File: src/rtl/bram_sync_dp.sv
// True dual-port synchronous BRAM with per-byte write enables and selectable read-during-write mode.
// Define BRAM_OUT_REG_EN to add a second output register stage per port (read latency 2).
module bram_sync_dp #(
  parameter int DATA_WIDTH = 32,
  parameter int ADDR_WIDTH = 4,
  parameter int BYTE_WIDTH = 8,
  parameter int RD_MODE    = 0
) (
  input  logic                             clk,
  input  logic                             rst,
  input  logic                             a_en,
  input  logic                             a_wr,
  input  logic [DATA_WIDTH/BYTE_WIDTH-1:0] a_be,
  input  logic [ADDR_WIDTH-1:0]            a_addr,
  input  logic [DATA_WIDTH-1:0]            a_data_in,
  output logic [DATA_WIDTH-1:0]            a_data_out,
  output logic                             a_valid,
  input  logic                             b_en,
  input  logic                             b_wr,
  input  logic [DATA_WIDTH/BYTE_WIDTH-1:0] b_be,
  input  logic [ADDR_WIDTH-1:0]            b_addr,
  input  logic [DATA_WIDTH-1:0]            b_data_in,
  output logic [DATA_WIDTH-1:0]            b_data_out,
  output logic                             b_valid
);
  localparam int NB    = DATA_WIDTH / BYTE_WIDTH;
  localparam int DEPTH = 1 << ADDR_WIDTH;

  generate
    if ((DATA_WIDTH % BYTE_WIDTH) != 0 || RD_MODE > 2) begin : g_cfg_err
      initial begin
        $display("bram_sync_dp: bad config DATA_WIDTH=%0d BYTE_WIDTH=%0d RD_MODE=%0d",
                 DATA_WIDTH, BYTE_WIDTH, RD_MODE);
        $finish;
      end
    end
  endgenerate

  logic [DATA_WIDTH-1:0] mem [DEPTH];

  logic [1:0]                 en, wr, vld;
  logic [1:0][NB-1:0]         be;
  logic [1:0][ADDR_WIDTH-1:0] addr;
  logic [1:0][DATA_WIDTH-1:0] din, dout;

  assign en   = {b_en, a_en};
  assign wr   = {b_wr, a_wr};
  assign be   = {b_be, a_be};
  assign addr = {b_addr, a_addr};
  assign din  = {b_data_in, a_data_in};

  // Port B lanes are issued first so a same-address, same-lane A write lands last and wins.
  always_ff @(posedge clk) begin
    if (!rst) begin
      for (int i = 0; i < NB; i++) begin
        if (b_en && b_wr && b_be[i])
          mem[b_addr][i*BYTE_WIDTH +: BYTE_WIDTH] <= b_data_in[i*BYTE_WIDTH +: BYTE_WIDTH];
        if (a_en && a_wr && a_be[i])
          mem[a_addr][i*BYTE_WIDTH +: BYTE_WIDTH] <= a_data_in[i*BYTE_WIDTH +: BYTE_WIDTH];
      end
    end
  end

  for (genvar p = 0; p < 2; p++) begin : g_port
    logic [DATA_WIDTH-1:0] rd_word, merged, s1_data;
    logic                  s1_vld;

    // Pre-edge contents: gives READ_FIRST and old-data cross-port reads for free.
    assign rd_word = mem[addr[p]];

    always_comb begin
      merged = rd_word;
      for (int i = 0; i < NB; i++)
        if (be[p][i]) merged[i*BYTE_WIDTH +: BYTE_WIDTH] = din[p][i*BYTE_WIDTH +: BYTE_WIDTH];
    end

    always_ff @(posedge clk) begin
      if (rst) begin
        s1_data <= '0;
        s1_vld  <= 1'b0;
      end else begin
        s1_vld <= 1'b0;
        if (en[p]) begin
          if (!wr[p] || RD_MODE == 0) begin
            s1_data <= rd_word;
            s1_vld  <= 1'b1;
          end else if (RD_MODE == 1) begin
            s1_data <= merged;
            s1_vld  <= 1'b1;
          end
        end
      end
    end

`ifdef BRAM_OUT_REG_EN
    logic [DATA_WIDTH-1:0] s2_data;
    logic                  s2_vld;

    always_ff @(posedge clk) begin
      if (rst) begin
        s2_data <= '0;
        s2_vld  <= 1'b0;
      end else begin
        s2_vld <= s1_vld;
        if (s1_vld) s2_data <= s1_data;
      end
    end

    assign dout[p] = s2_data;
    assign vld[p]  = s2_vld;
`else
    assign dout[p] = s1_data;
    assign vld[p]  = s1_vld;
`endif
  end

  assign a_data_out = dout[0];
  assign a_valid    = vld[0];
  assign b_data_out = dout[1];
  assign b_valid    = vld[1];
endmodule

File: config.mk
export PLATFORM = ihp-sg13g2
export DESIGN_NAME = bram_sync_dp
export DESIGN_NICKNAME = d
export VERILOG_FILES = /design/src/rtl/bram_sync_dp.sv
export SDC_FILE = /design/constraint.sdc
export NUM_CORES = 1
export LEC_CHECK = 0
export BUFFER_PORTS_ARGS = -buffer_cell sg13g2_buf_2
export CAP_MARGIN = 20
export CORE_ASPECT_RATIO = 0.7
export CORE_MARGIN = 22
export CORE_UTILIZATION = 40
export DETAILED_ROUTE_END_ITERATION = 12
export GPL_ROUTABILITY_DRIVEN = 0
export HOLD_SLACK_MARGIN = 0.02
export PLACE_DENSITY = 0.61
export SLEW_MARGIN = 0
export SYNTH_ARGS = -nofsm -noshare
export SYNTH_HDL_FRONTEND = slang
export SYNTH_SLANG_ARGS = --single-unit
File: constraint.sdc
create_clock -name clk -period 1.4 [get_ports clk]
set_clock_uncertainty 0.2 [all_clocks]
set_input_delay 0.28 -clock clk [delete_from_list [all_inputs] [get_ports clk]]
set_output_delay 0.28 -clock clk [all_outputs]
set_load 0.02 [all_outputs]
==> results list, run 1 <==
- The flow ran to the end, but the final reports show violations.
- The final reports fail on fanout limit, setup timing.
- The cell sitting at the root of the clock tree is a buf_16.
* Relative contribution of sequential cells to total power: 53.8%
- Detailed placement ended at an HPWL of 141,000 um.
- Classification of the worst setup path: in -> reg
- Vias: 29,261
- The signal on the critical path passes through buf_4, buf_16, buf_16, nor2b_2, buf_2, nand2_2, buf_16, buf_4, o21ai_1, nor4_2, nor3_1.
* Overall overflow remaining after global route: 0
- Most repeated library cell on the critical path: buf_16
- Along the worst path, the maximum fanout reaches 8.
- After detailed routing, the number of vias per cell comes to 6.17.
- Worst slew margin relative to its limit: 85.3%
- The initialized floorplan defines 92 standard-cell rows.
- The detail route stage leaves a number of antenna-violating nets equal to 0.
- Overall Power: 0.0495 W
* Final setup violating endpoints: 16
- Power density over the cells: 572 nW/um^2
* Total DRC errors in the routed layout: 0
- The first detailed-routing pass ran for 5 iterations.
* Static Leak: 6170 nW
* Top-Level Pins: 152
* TritonCTS buffer count: 90
- Family with the most delay on the worst path: buffers and inverters
- Max Fclk: 695 MHz
- Non-Filler Cell Area, Final: 86,500 um^2
* Cell variety after synth: 27
- Clock sink count: 578
- After clock tree synthesis, the clock-pin slew on the worst setup and hold paths is 0.03 ns.
* Switching power as a share of total power: 19.5%
- Each instance of the synthesized netlist takes up on average 19.8 um^2.
- The number of max-fanout violations in the final report came to 1.
* CTS tree: done
* Flip-flop and latch count after synthesis: 578
* Floorplan die width: 547 um
- STA puts the critical path data required time at 1.41 ns.
* Cell type with the largest total area after synthesis: dfrbpq_1
- In this run the cell area of the synthesized design comes to 70,800 um^2.
* Clock network latency to the later pin of the worst-skew pair: 0.36 ns
- The worst setup path is launched from an input port.
* Commonest cells in the netlist: mux2_1 (1,247), dfrbpq_1 (578), nor2_1 (327)
- Global-route wire length before repair: 267,000 um
* Total detailed-routing wirelength: 190,000 um
* Cell with the most instances after synthesis: mux2_1
- Summed over all nets, the switching power comes to 0.00963 W.
- Combinational logic burns 14.4% of the power.
- Overall track demand over capacity in global routing: 11.1%
- The clock network is responsible for 31.7% of the overall power.
- For this run, the slowest stage of the critical path takes 0.14 ns.
* Max-cap viol count: 0
- Layout Area Growth over Synthesis: 22.1%
- Ranked by total cell area, the synthesized netlist is headed by dfrbpq_1 (40%), mux2_1 (32%), buf_8 (4.2%).
- Synthesis Warnings: 1
- Setup crit end kind: flip-flop
* Peak supply drop: 16.2 mV
- The sequential cells in the finished layout cover a total of 28,300 um^2.
- Setup slack on the critical path of the routed design comes to -0.0394 ns.
- Unrepaired setup endpoints after global routing: true
* Fill cell total of the finished layout: 9,696
- Slowest stage cell on the critical path: buf_16
- Die Area: 217,000 um^2
- The clock passes through at most 3 buffers.
- Final Net Count: 4,819
- The core region is 175,000 um^2.
* Final Slew Violations: 0
- Share of layout cells above drive strength 1: 19.1%
* TAP cells: 0
- Wire length per cell after detailed routing: 40.1 um
- The share of the Yosys chip area taken by registers is 40.0%.
- Via count of the first global-routing pass: 30,633
- The number of buffers and inverters on the critical path is 6.
* Top_reg_cell synth: dfrbpq_1
- In the final layout, the multi-input gates occupy 36,600 um^2.
* Final hold violation count: 0
- Cells fill 49.5% of the core in the end.
* Measured slew at the worst slew-check pin: 0.369 ns
* Metal3 layer wire length in the routed design: 95,300 um
- Metal2 WL: 89,900 um
- The initial antenna violation count came to 0.
- Top-area cell type share of the netlist area: 40.0%
- Pin count of the biggest net entering global routing: 17
- Synthesis produced 3,578 cells.
- Critical path arrival: 1.45 ns
- The worst hold path belongs to the class in -> reg.
- Metal4 wire length: 4620 um
- The number of antenna diodes in the final layout is 0.
- Internal power comes to 0.0398 W.
- Highest routed layer: Metal5
* DR iter-0 viols: 1,367
- The worst path in the final design needs a cycle of 1.44 ns, including I/O delays and setup.
- The H-tree generated during clock tree synthesis spans 4 levels.
* Placed cell area: 80,100 um^2
* Port Buffers: 151
- In the finished design, the share of the clock period the worst path needs comes to 103%.
- Effective utilization at floorplan: 40.5%
- Die height: 396 um
==> cells in the final DEF (no fill, tap or decap), types with 56 or more instances in the layout <==
cell      instances
a21oi_1         161
buf_1           281
buf_16          118
buf_2           303
buf_4            66
buf_8           231
dfrbpq_1        578
mux2_1         1247
mux4_1           64
nand2_1          73
nor2_1          310
nor2_2           95
nor2b_1         146
nor3_1           58
nor4_1           72
nor4_2           56
o21ai_1         130
tiehi           578
==> timing repair <==
action                                 4_1_cts  5_1_grt
gates resized for setup                     31       89
setup buffers                                2        9
endpoints found under the hold margin      185        0
hold buffers                                49        0
setup endpoints to repair                  176      236
pin swaps                                    2       16
==> cells by family (layout without fill, tap and decap cells) <==
logic type	Yosys count	after routing	share of synthesized area [%]
muxes	1311	1311	35.4
and+or+nand+nor	930	930	11.5
other	1	578	0.0102
buffers and inverters	466	1050	9.34
AOI/OAI and AO/OA	292	292	3.74
DFF	578	578	40.0
==> worst paths after layout <==
kind | from | depth (start not counted) | slack (ns) | end
setup / recovery | a_addr[2] | 11 | -0.04 | a_data_out[0]$_SDFFE_PP0P_
hold / removal | b_data_in[22] | 3 | 0.09 | mem[13][22]$_DFFE_PP_
setup reg to reg | mem[2][28]$_DFFE_PP_ | 7 | 0.07 | a_data_out[28]$_SDFFE_PP0P_
hold reg to reg | b_data_out[13]$_SDFFE_PP0P_ | 2 | 0.10 | b_data_out[13]$_SDFFE_PP0P_
==> sequential cells by signal (all words and copies together), names as in the netlist <==
name	cells
mem	512
a_data_out	32
b_data_out	32
a_valid	1
b_valid	1
==> routing by layer <==
layer | global-route usage, % | vias up
Metal1 | - | 14862
Metal2 | 23.8 | 13778
Metal3 | 20.5 | 607
Metal4 | 0.153 | 14
Metal5 | 0.0374 | -
==> per-stage QoR <==
step	hold slack [ns]	TNS (ns)	setup WS, ns	cells
2_1_floorplan	0.136	-9.64	-0.0384	4155
3_3_place_gp	0.0865	-210.31	-0.568	4580
3_5_place_dp	0.0917	-255.10	-0.792	4582
4_1_cts	0.0218	0	0.000965	4731
5_1_grt	0.0403	-0.150	-0.0462	4739
6_report	0.0924	-0.214	-0.0394	4739
==> area by class of cell <==
cell class | instances | share of cell area (%)
clock buffers | 98 | 5.14
inverters | 2 | 0.0273
multi-input cells | 2533 | 42.3
flip-flops and latches | 578 | 32.7
tie cells | 578 | 4.85
repair buffers | 950 | 14.9
==> power by group through the flow <==
stage / clock (W) / combinational, W / sequential (W)
3_3_place_gp: 0 / 0.00667 / 0.0267
4_1_cts: 0.0157 / 0.00695 / 0.0266
5_1_grt: 0.0163 / 0.00768 / 0.0268
3_5_place_dp: 0 / 0.00677 / 0.0268
2_1_floorplan: 0 / 0.00517 / 0.0263
6_report: 0.0157 / 0.00714 / 0.0266
==> tightest hold or removal path: cells and delay by family <==
family                 cells  cell delay [ns]
buffers and inverters      1             0.10
multiplexers               2             0.20
Power figures use the tool's default switching activity.
==> run 2: changes to the inputs <==
--- a/config.mk
+++ b/config.mk
@@ -5,6 +5,7 @@
 export SDC_FILE = /design/constraint.sdc
 export NUM_CORES = 1
 export LEC_CHECK = 0
+export ABC_AREA = 1
 export BUFFER_PORTS_ARGS = -buffer_cell sg13g2_buf_2
 export CAP_MARGIN = 20
 export CORE_ASPECT_RATIO = 0.7
==> run 2 against run 1 <==
  * The run still ends with fanout limit, setup timing unresolved
  * Clock power barely moved
  * Critical path depth up 1
  * Die area rose by 0.26%
  * Via count grew 40%
  * First-iteration DRC count up 91%
  * Non-clock buffer count up 266
  * Global-route usage is 2.1 points higher
  * Clock-buffer cell count unchanged
==> results list, run 2 <==
- Worst min-delay path category: reg -> reg
- After detailed routing, the total wire length is 227,000 um.
- For this design the top-level I/O count stands at 152.
- Cell variety after synth: 25
* Reg-to-reg slack, setup: 0.12 ns
* Overall Power: 0.0484 W
* Number of max-fanout violations in the final report: 1
- Dividing total power by cell area gives a power density of 544 nW/um^2.
- The final number of hold-violating endpoints is 0.
* Crit share post-route: 103%
- Post-synth design cell area: 71,000 um^2
* Run status: complete, but fails checks
- By area the synthesized netlist is led by dfrbpq_1 (40%), nand2_1 (21%), nand3_1 (7.4%).
- Via count of the first global-routing pass: 40,815
- Counting instances, the worst hold path has a depth of 2.
- CTS built an H-tree with a depth of 4.
- Die Area: 217,000 um^2
* Clock network latency to the later pin of the worst-skew pair: 0.36 ns
- Share of layout cells above drive strength 1: 15.6%
- Peak fanout along the critical path: 8
- Required time reported for the critical path endpoint: 1.44 ns
- Placed cell area: 83,300 um^2
- Layout Area Growth over Synthesis: 25.5%
- In this run the vertical extent of the chip is 397 um.
- The startpoint identified for the worst register-to-register timing path is mem[11][7]$_DFFE_PP_.
* Avg Synthesized Cell Area: 12.6 um^2
- Commonest cells in the netlist: nand2_1 (2,050), nor2_1 (614), dfrbpq_1 (578)
- Final Slew Violations: 0
- The worst hold path terminates at mem[6][30]$_DFFE_PP_.
* Final Net Count: 7,093
- Critical path arrival: 1.47 ns
* Proportion of synthesized chip area in sequential cells: 39.9%
- Worst reg2reg path depth: 9
* Overall track demand over capacity in global routing: 13.1%
- Synthesis Warnings: 1
- Placement Setup Slack: -0.486 ns
* Port Buffers: 151
* Area of the core: 177,000 um^2
* Measured slew at the worst slew-check pin: 0.419 ns
* CTS tree: done
* Total DRC errors in the routed layout: 0
- Static Leak: 6020 nW
* Most common cell after layout, fill and taps aside: nand2_1
- First-pass iteration count of the detailed router: 5
* Non-Filler Cell Area, Final: 89,100 um^2
- Overall overflow remaining after global route: 0
- Cell type with the largest total area after synthesis: dfrbpq_1
- Vias: 40,820
- The checks that failed: fanout limit, setup timing.
* Via/cell ratio: 5.82
- Most flops, register: mem
- DR iter-0 viols: 2,605
* Hold Worst Slack: 0.0932 ns
- Entering global routing, the biggest net connects 17 pins.
- In this run the core area contains 93 standard-cell rows.
- Of the post-synthesis cell area, the dominant cell type holds 39.9%.
- Setup crit end kind: flip-flop
- Effective utilization at floorplan: 40.1%
* Flip-flop count of the largest register after layout: 512
- Metal4 wire length: 9640 um
- HPWL after detailed placement: 185,000 um
- STA classifies the critical path startpoint as an input port.
* Metal2 WL: 93,500 um
* Reg-to-Reg End: b_data_out[7]$_SDFFE_PP0P_
- For this design, the sink count on the clock tree is 578.
- Maximum buffer depth of the clock tree: 3
- Headroom to the max-slew limit came out at 83.3%.
- Most frequent cells in the layout: nand2_1 (1,981), nor2_1 (597), dfrbpq_1 (578), tiehi (578), nand3_1 (576)
* Peak supply drop: 60.2 mV
* Antenna violations before repair: 0
- Number of nets with antenna violations after routing: 0
- In the detailed route, the total length drawn on Metal3 is 122,000 um.
* Wire length per cell after detailed routing: 32.3 um
- Hold Startpoint: mem[6][30]$_DFFE_PP_
- Cell with the most instances after synthesis: nand2_1
* Max Fclk: 696 MHz
- After synthesis the netlist holds a flip-flop and latch count of 578.
- In the post-route analysis, the smallest setup slack over all paths is -0.0369 ns.
- The tool flagged a number of max-cap violations equal to 0.
- Number of diodes added for antenna fixing: 0
- The tree is rooted in a buf_16.
- The first global-routing pass estimated 322,000 um of wire.
- Across the placement rows, the number of tap cells is 0.
- Setup violations remaining at the end of the flow were counted as 31.
* TritonCTS buffer count: 90
* Clock transition time at the flip-flop clock pins of the worst setup and hold paths: 0.02 ns
* Setup TNS: -0.285 ns
* Top_reg_cell synth: dfrbpq_1
- Number of instances in the synthesized netlist: 5,632
- The setup path with the least slack is of type in -> reg.
- Floorplan die width: 548 um
- The routed design could run at a clock period as short as 1.44 ns.
==> run 2: cell families after synthesis <==
group,share of synthesized area (%)
other,0.0102
AND/OR/NAND/NOR,40.0
buffers and inverters,10.9
AO/OA/AOI/OAI,9.12
flip-flops,39.9
==> run 2: how the worst max path moves through the flow <==
stage,start,end,slack [ns],depth (start not counted)
floorplan,rst,mem[11][28]$_DFFE_PP_,-0.07,13
global placement,b_addr[0],b_data_out[3]$_SDFFE_PP0P_,-0.49,14
detailed placement,b_addr[0],b_data_out[3]$_SDFFE_PP0P_,-0.49,14
CTS,b_addr[0],b_data_out[19]$_SDFFE_PP0P_,0.004,13
global route,b_addr[0],mem[15][17]$_DFFE_PP_,-0.006,9
finish,a_addr[1],mem[0][1]$_DFFE_PP_,-0.04,12
==> run 2: area by class of cell <==
type                    instances  area, um^2
tie cells                     578        4190
repair buffers               1216       15200
multi-input cells            4299       35300
inverters                     244        1670
flip-flops and latches        578       28300
fillers                     10660       87900
clock buffers                  98        4450
==> run 2: critical path, cell delays in order <==
cell and delay, ns:
buf_4 0.12, nor2_2 0.10, buf_8 0.11, inv_4 0.04, buf_1 0.07, nor2_2 0.04, buf_2 0.11, nand2_2 0.09
inv_4 0.04, nor2_1 0.26, nand2_1 0.14, nand3_1 0.06
==> run 2: stage by stage <==
step	cells	utilization [%]
finish	7013	50.3
floorplan	6209	-
detailed placement	6839	47.0
global route	7013	50.3
CTS	7004	50.2
global placement	6838	47.0
==> run 2: layer usage <==
layer	GRT usage (%)	vias up	part of all wire, %
Metal1	-	20628	-
Metal2	25.8	18718	41
Metal3	26.1	1413	54
Metal4	0.256	61	4.3
Metal5	0.208	-	0.57
==> run 2: repair_timing <==
action	in CTS	in global routing
gates resized for setup	6	50
setup buffers	3	8
endpoints found under the setup margin	6	114
hold buffers	64	1
endpoints found under the hold margin	232	1
pin swaps	1	7
==> run 2: power breakdown <==
part / internal (W) / switching [W]
combinational: 0.00241 / 0.00343
clock: 0.0102 / 0.00553
sequential: 0.0254 / 0.00147
==> run 3: changes to the inputs <==
--- a/config.mk
+++ b/config.mk
@@ -19,3 +19,4 @@
 export SYNTH_ARGS = -nofsm -noshare
 export SYNTH_HDL_FRONTEND = slang
 export SYNTH_SLANG_ARGS = --single-unit
+export TNS_END_PERCENT = 20
==> run 3 against run 2 <==
  * The run still ends with fanout limit, setup timing unresolved
  * Combinational power is 2% higher
  * Clock-buffer cell count stayed put
  * Largest power group unchanged
  * Routed wire length is 1.4% higher
  * Maximum frequency is 0.48% higher
  * Sequential power hardly changed
==> results list, run 3 (synthesized netlist as in run 2, its figures left out) <==
- Crit share post-route: 102%
- The die covers 217,000 um^2.
- IR analysis of the VDD net gives a maximum drop of 22.8 mV.
* Worst slew margin relative to its limit: 80.7%
- Counting cells, the worst reg-to-reg path comes to 9.
- Row generation in the floorplan step produced 93 rows.
- After global routing the overflow that remains totals 0.
* Internal power of the cells: 0.0381 W
* HPWL after detailed placement: 187,000 um
* Reported net switching power: 0.0106 W
* Total detailed-routing wirelength: 230,000 um
- After routing the design area is 89,200 um^2.
* Antenna violations before repair: 1
* Clock network latency to the later pin of the worst-skew pair: 0.36 ns
- In this run the tool buffered the top-level ports with 151 buffer cells.
- Wire length per cell after detailed routing: 32.8 um
* Type of element launching the critical path: input port
- The clock tree synthesis step divided the H-tree into 4 levels.
- The completed layout was analyzed and its total power is 0.0486 W.
- Final Slew Violations: 0
- Clock share of power: 32.4%
- Required time reported for the critical path endpoint: 1.45 ns
* Critical path arrival: 1.48 ns
- Static Leak: 6010 nW
* TritonCTS buffer count: 90
* Die height: 397 um
- Via/cell ratio: 5.87
- The worst setup path is captured at a flip-flop.
- Effective utilization at floorplan: 40.1%
* Final worst-path setup slack: -0.0300 ns
- Detailed routing inserted a total of 41,104 vias.
- Entering global routing, the biggest net connects 17 pins.
- Clock transition time at the flip-flop clock pins of the worst setup and hold paths: 0.02 ns
- TAP cells: 0
* Share of layout cells above drive strength 1: 15.3%
- The net count of the finished layout is 7,087.
* Most frequent cells in the layout: nand2_1 (2,022), nor2_1 (600), dfrbpq_1 (578), tiehi (578), nand3_1 (576)
- The first global-routing pass estimated 326,000 um of wire.
* Peak fanout along the critical path: 7
- Most flops, register: mem
- The first TritonRoute pass finished after 6 iterations.
- Classification of the worst setup path: in -> reg
- The area growth from synthesis to layout is 25.6%.
* Maximum buffer depth of the clock tree: 3
* Number of max-fanout violations in the final report: 1
* DR iter-0 viols: 2,502
* Most common cell after layout, fill and taps aside: nand2_1
- Number of cells traversed by the worst hold path: 2
- Max-cap violations in this run came to 0.
* Worst min-delay path category: reg -> reg
* CTS tree: done
- Total DRC errors in the routed layout: 0
- At the end of the flow the core is filled with cells to 50.4%.
- Sequential cells burn 55.4% of the power.
- Power density over the cells: 545 nW/um^2
- Max Fclk: 699 MHz
* Clock sink count: 578
* Switching power as a share of total power: 21.7%
* Post-layout minimum cycle time: 1.43 ns
* Final setup violating endpoints: 16
* Area of the core: 177,000 um^2
- Overall track demand over capacity in global routing: 13.3%
- Number of nets with antenna violations after routing: 0
- Run status: complete, but fails checks
* Violations in the final reports: fanout limit, setup timing
- The register with the most flip-flops in the layout has 512 of them.
* Unrepaired setup endpoints after global routing: true
- Placed cell area: 83,500 um^2
- Reg-to-reg slack, setup: 0.18 ns
- In this run the count of I/O pins placed on the die edge is 152.
* Combinational fraction of design power: 12.2%
- The floorplan step set the die width to 548 um.
* Final hold violation count: 0
- The repair_antennas step left the layout with diodes totalling 0.
- Measured slew at the worst slew-check pin: 0.484 ns
- Clock Root Buffer: buf_16
- Via count of the first global-routing pass: 40,962
[run 3: cell count changes in the layout (fill, tap and decap cells not counted), sizes merged]
| cell | change |
|---|---|
| dlygate4sd3 | -6 |
[run 3: layout make-up]
| cell class | count | area, um^2 |
|---|---|---|
| multi-input cells | 4299 | 35100 |
| flip-flops and latches | 578 | 28300 |
| inverters | 244 | 1670 |
| tie cells | 578 | 4190 |
| fillers | 10689 | 87800 |
| clock buffers | 98 | 4450 |
| repair buffers | 1210 | 15500 |
[run 3: power groups by stage]
stage	clock, W	combinational, W	sequential (W)
floorplan	0	0.00343	0.0264
CTS	0.0157	0.00577	0.0269
global placement	0	0.00554	0.0270
detailed placement	0	0.00563	0.0270
finish	0.0158	0.00593	0.0269
global route	0.0164	0.00649	0.0271
[run 3: critical path, cell delays in order]
cell and delay [ns]:
buf_2 0.14, nand2_2 0.17, nor2_2 0.20, buf_2 0.15
nand2_1 0.14, buf_4 0.14, nand2_2 0.07, inv_4 0.05
a22oi_1 0.08, nand2b_1 0.07
[run 3: per-layer routing]
layer / wire length (um) / track usage, %
Metal2: 95100 / 26.4
Metal3: 124000 / 26.2
Metal4: 10200 / 0.256
Metal5: 1020 / 0.169
[run 3: metrics by stage]
stage	TNS, ns	worst slack [ns]	hold slack, ns	cells
floorplan	-5.93	-0.0702	0.0668	6209
CTS	-0.0304	-0.0304	0.0256	7005
detailed placement	-190.90	-0.590	0.0830	6847
global route	-0.0963	-0.0349	0.0328	7007
finish	-0.221	-0.0300	0.0914	7007
global placement	-182.51	-0.572	0.0831	6847
[run 3: worst paths after layout]
check / start / end
max: a_addr[1] / mem[14][3]$_DFFE_PP_
max reg2reg: mem[0][1]$_DFFE_PP_ / a_data_out[1]$_SDFFE_PP0P_
min reg2reg: mem[6][22]$_DFFE_PP_ / mem[6][22]$_DFFE_PP_
min: mem[6][22]$_DFFE_PP_ / mem[6][22]$_DFFE_PP_
[run 3: what timing repair did]
action                                 4_1_cts  5_1_grt
setup endpoints to repair                   32      103
hold buffers                                58        1
pin swaps                                    1        6
gates resized for setup                      9       55
endpoints found under the hold margin      204        1
setup buffers                                2        1
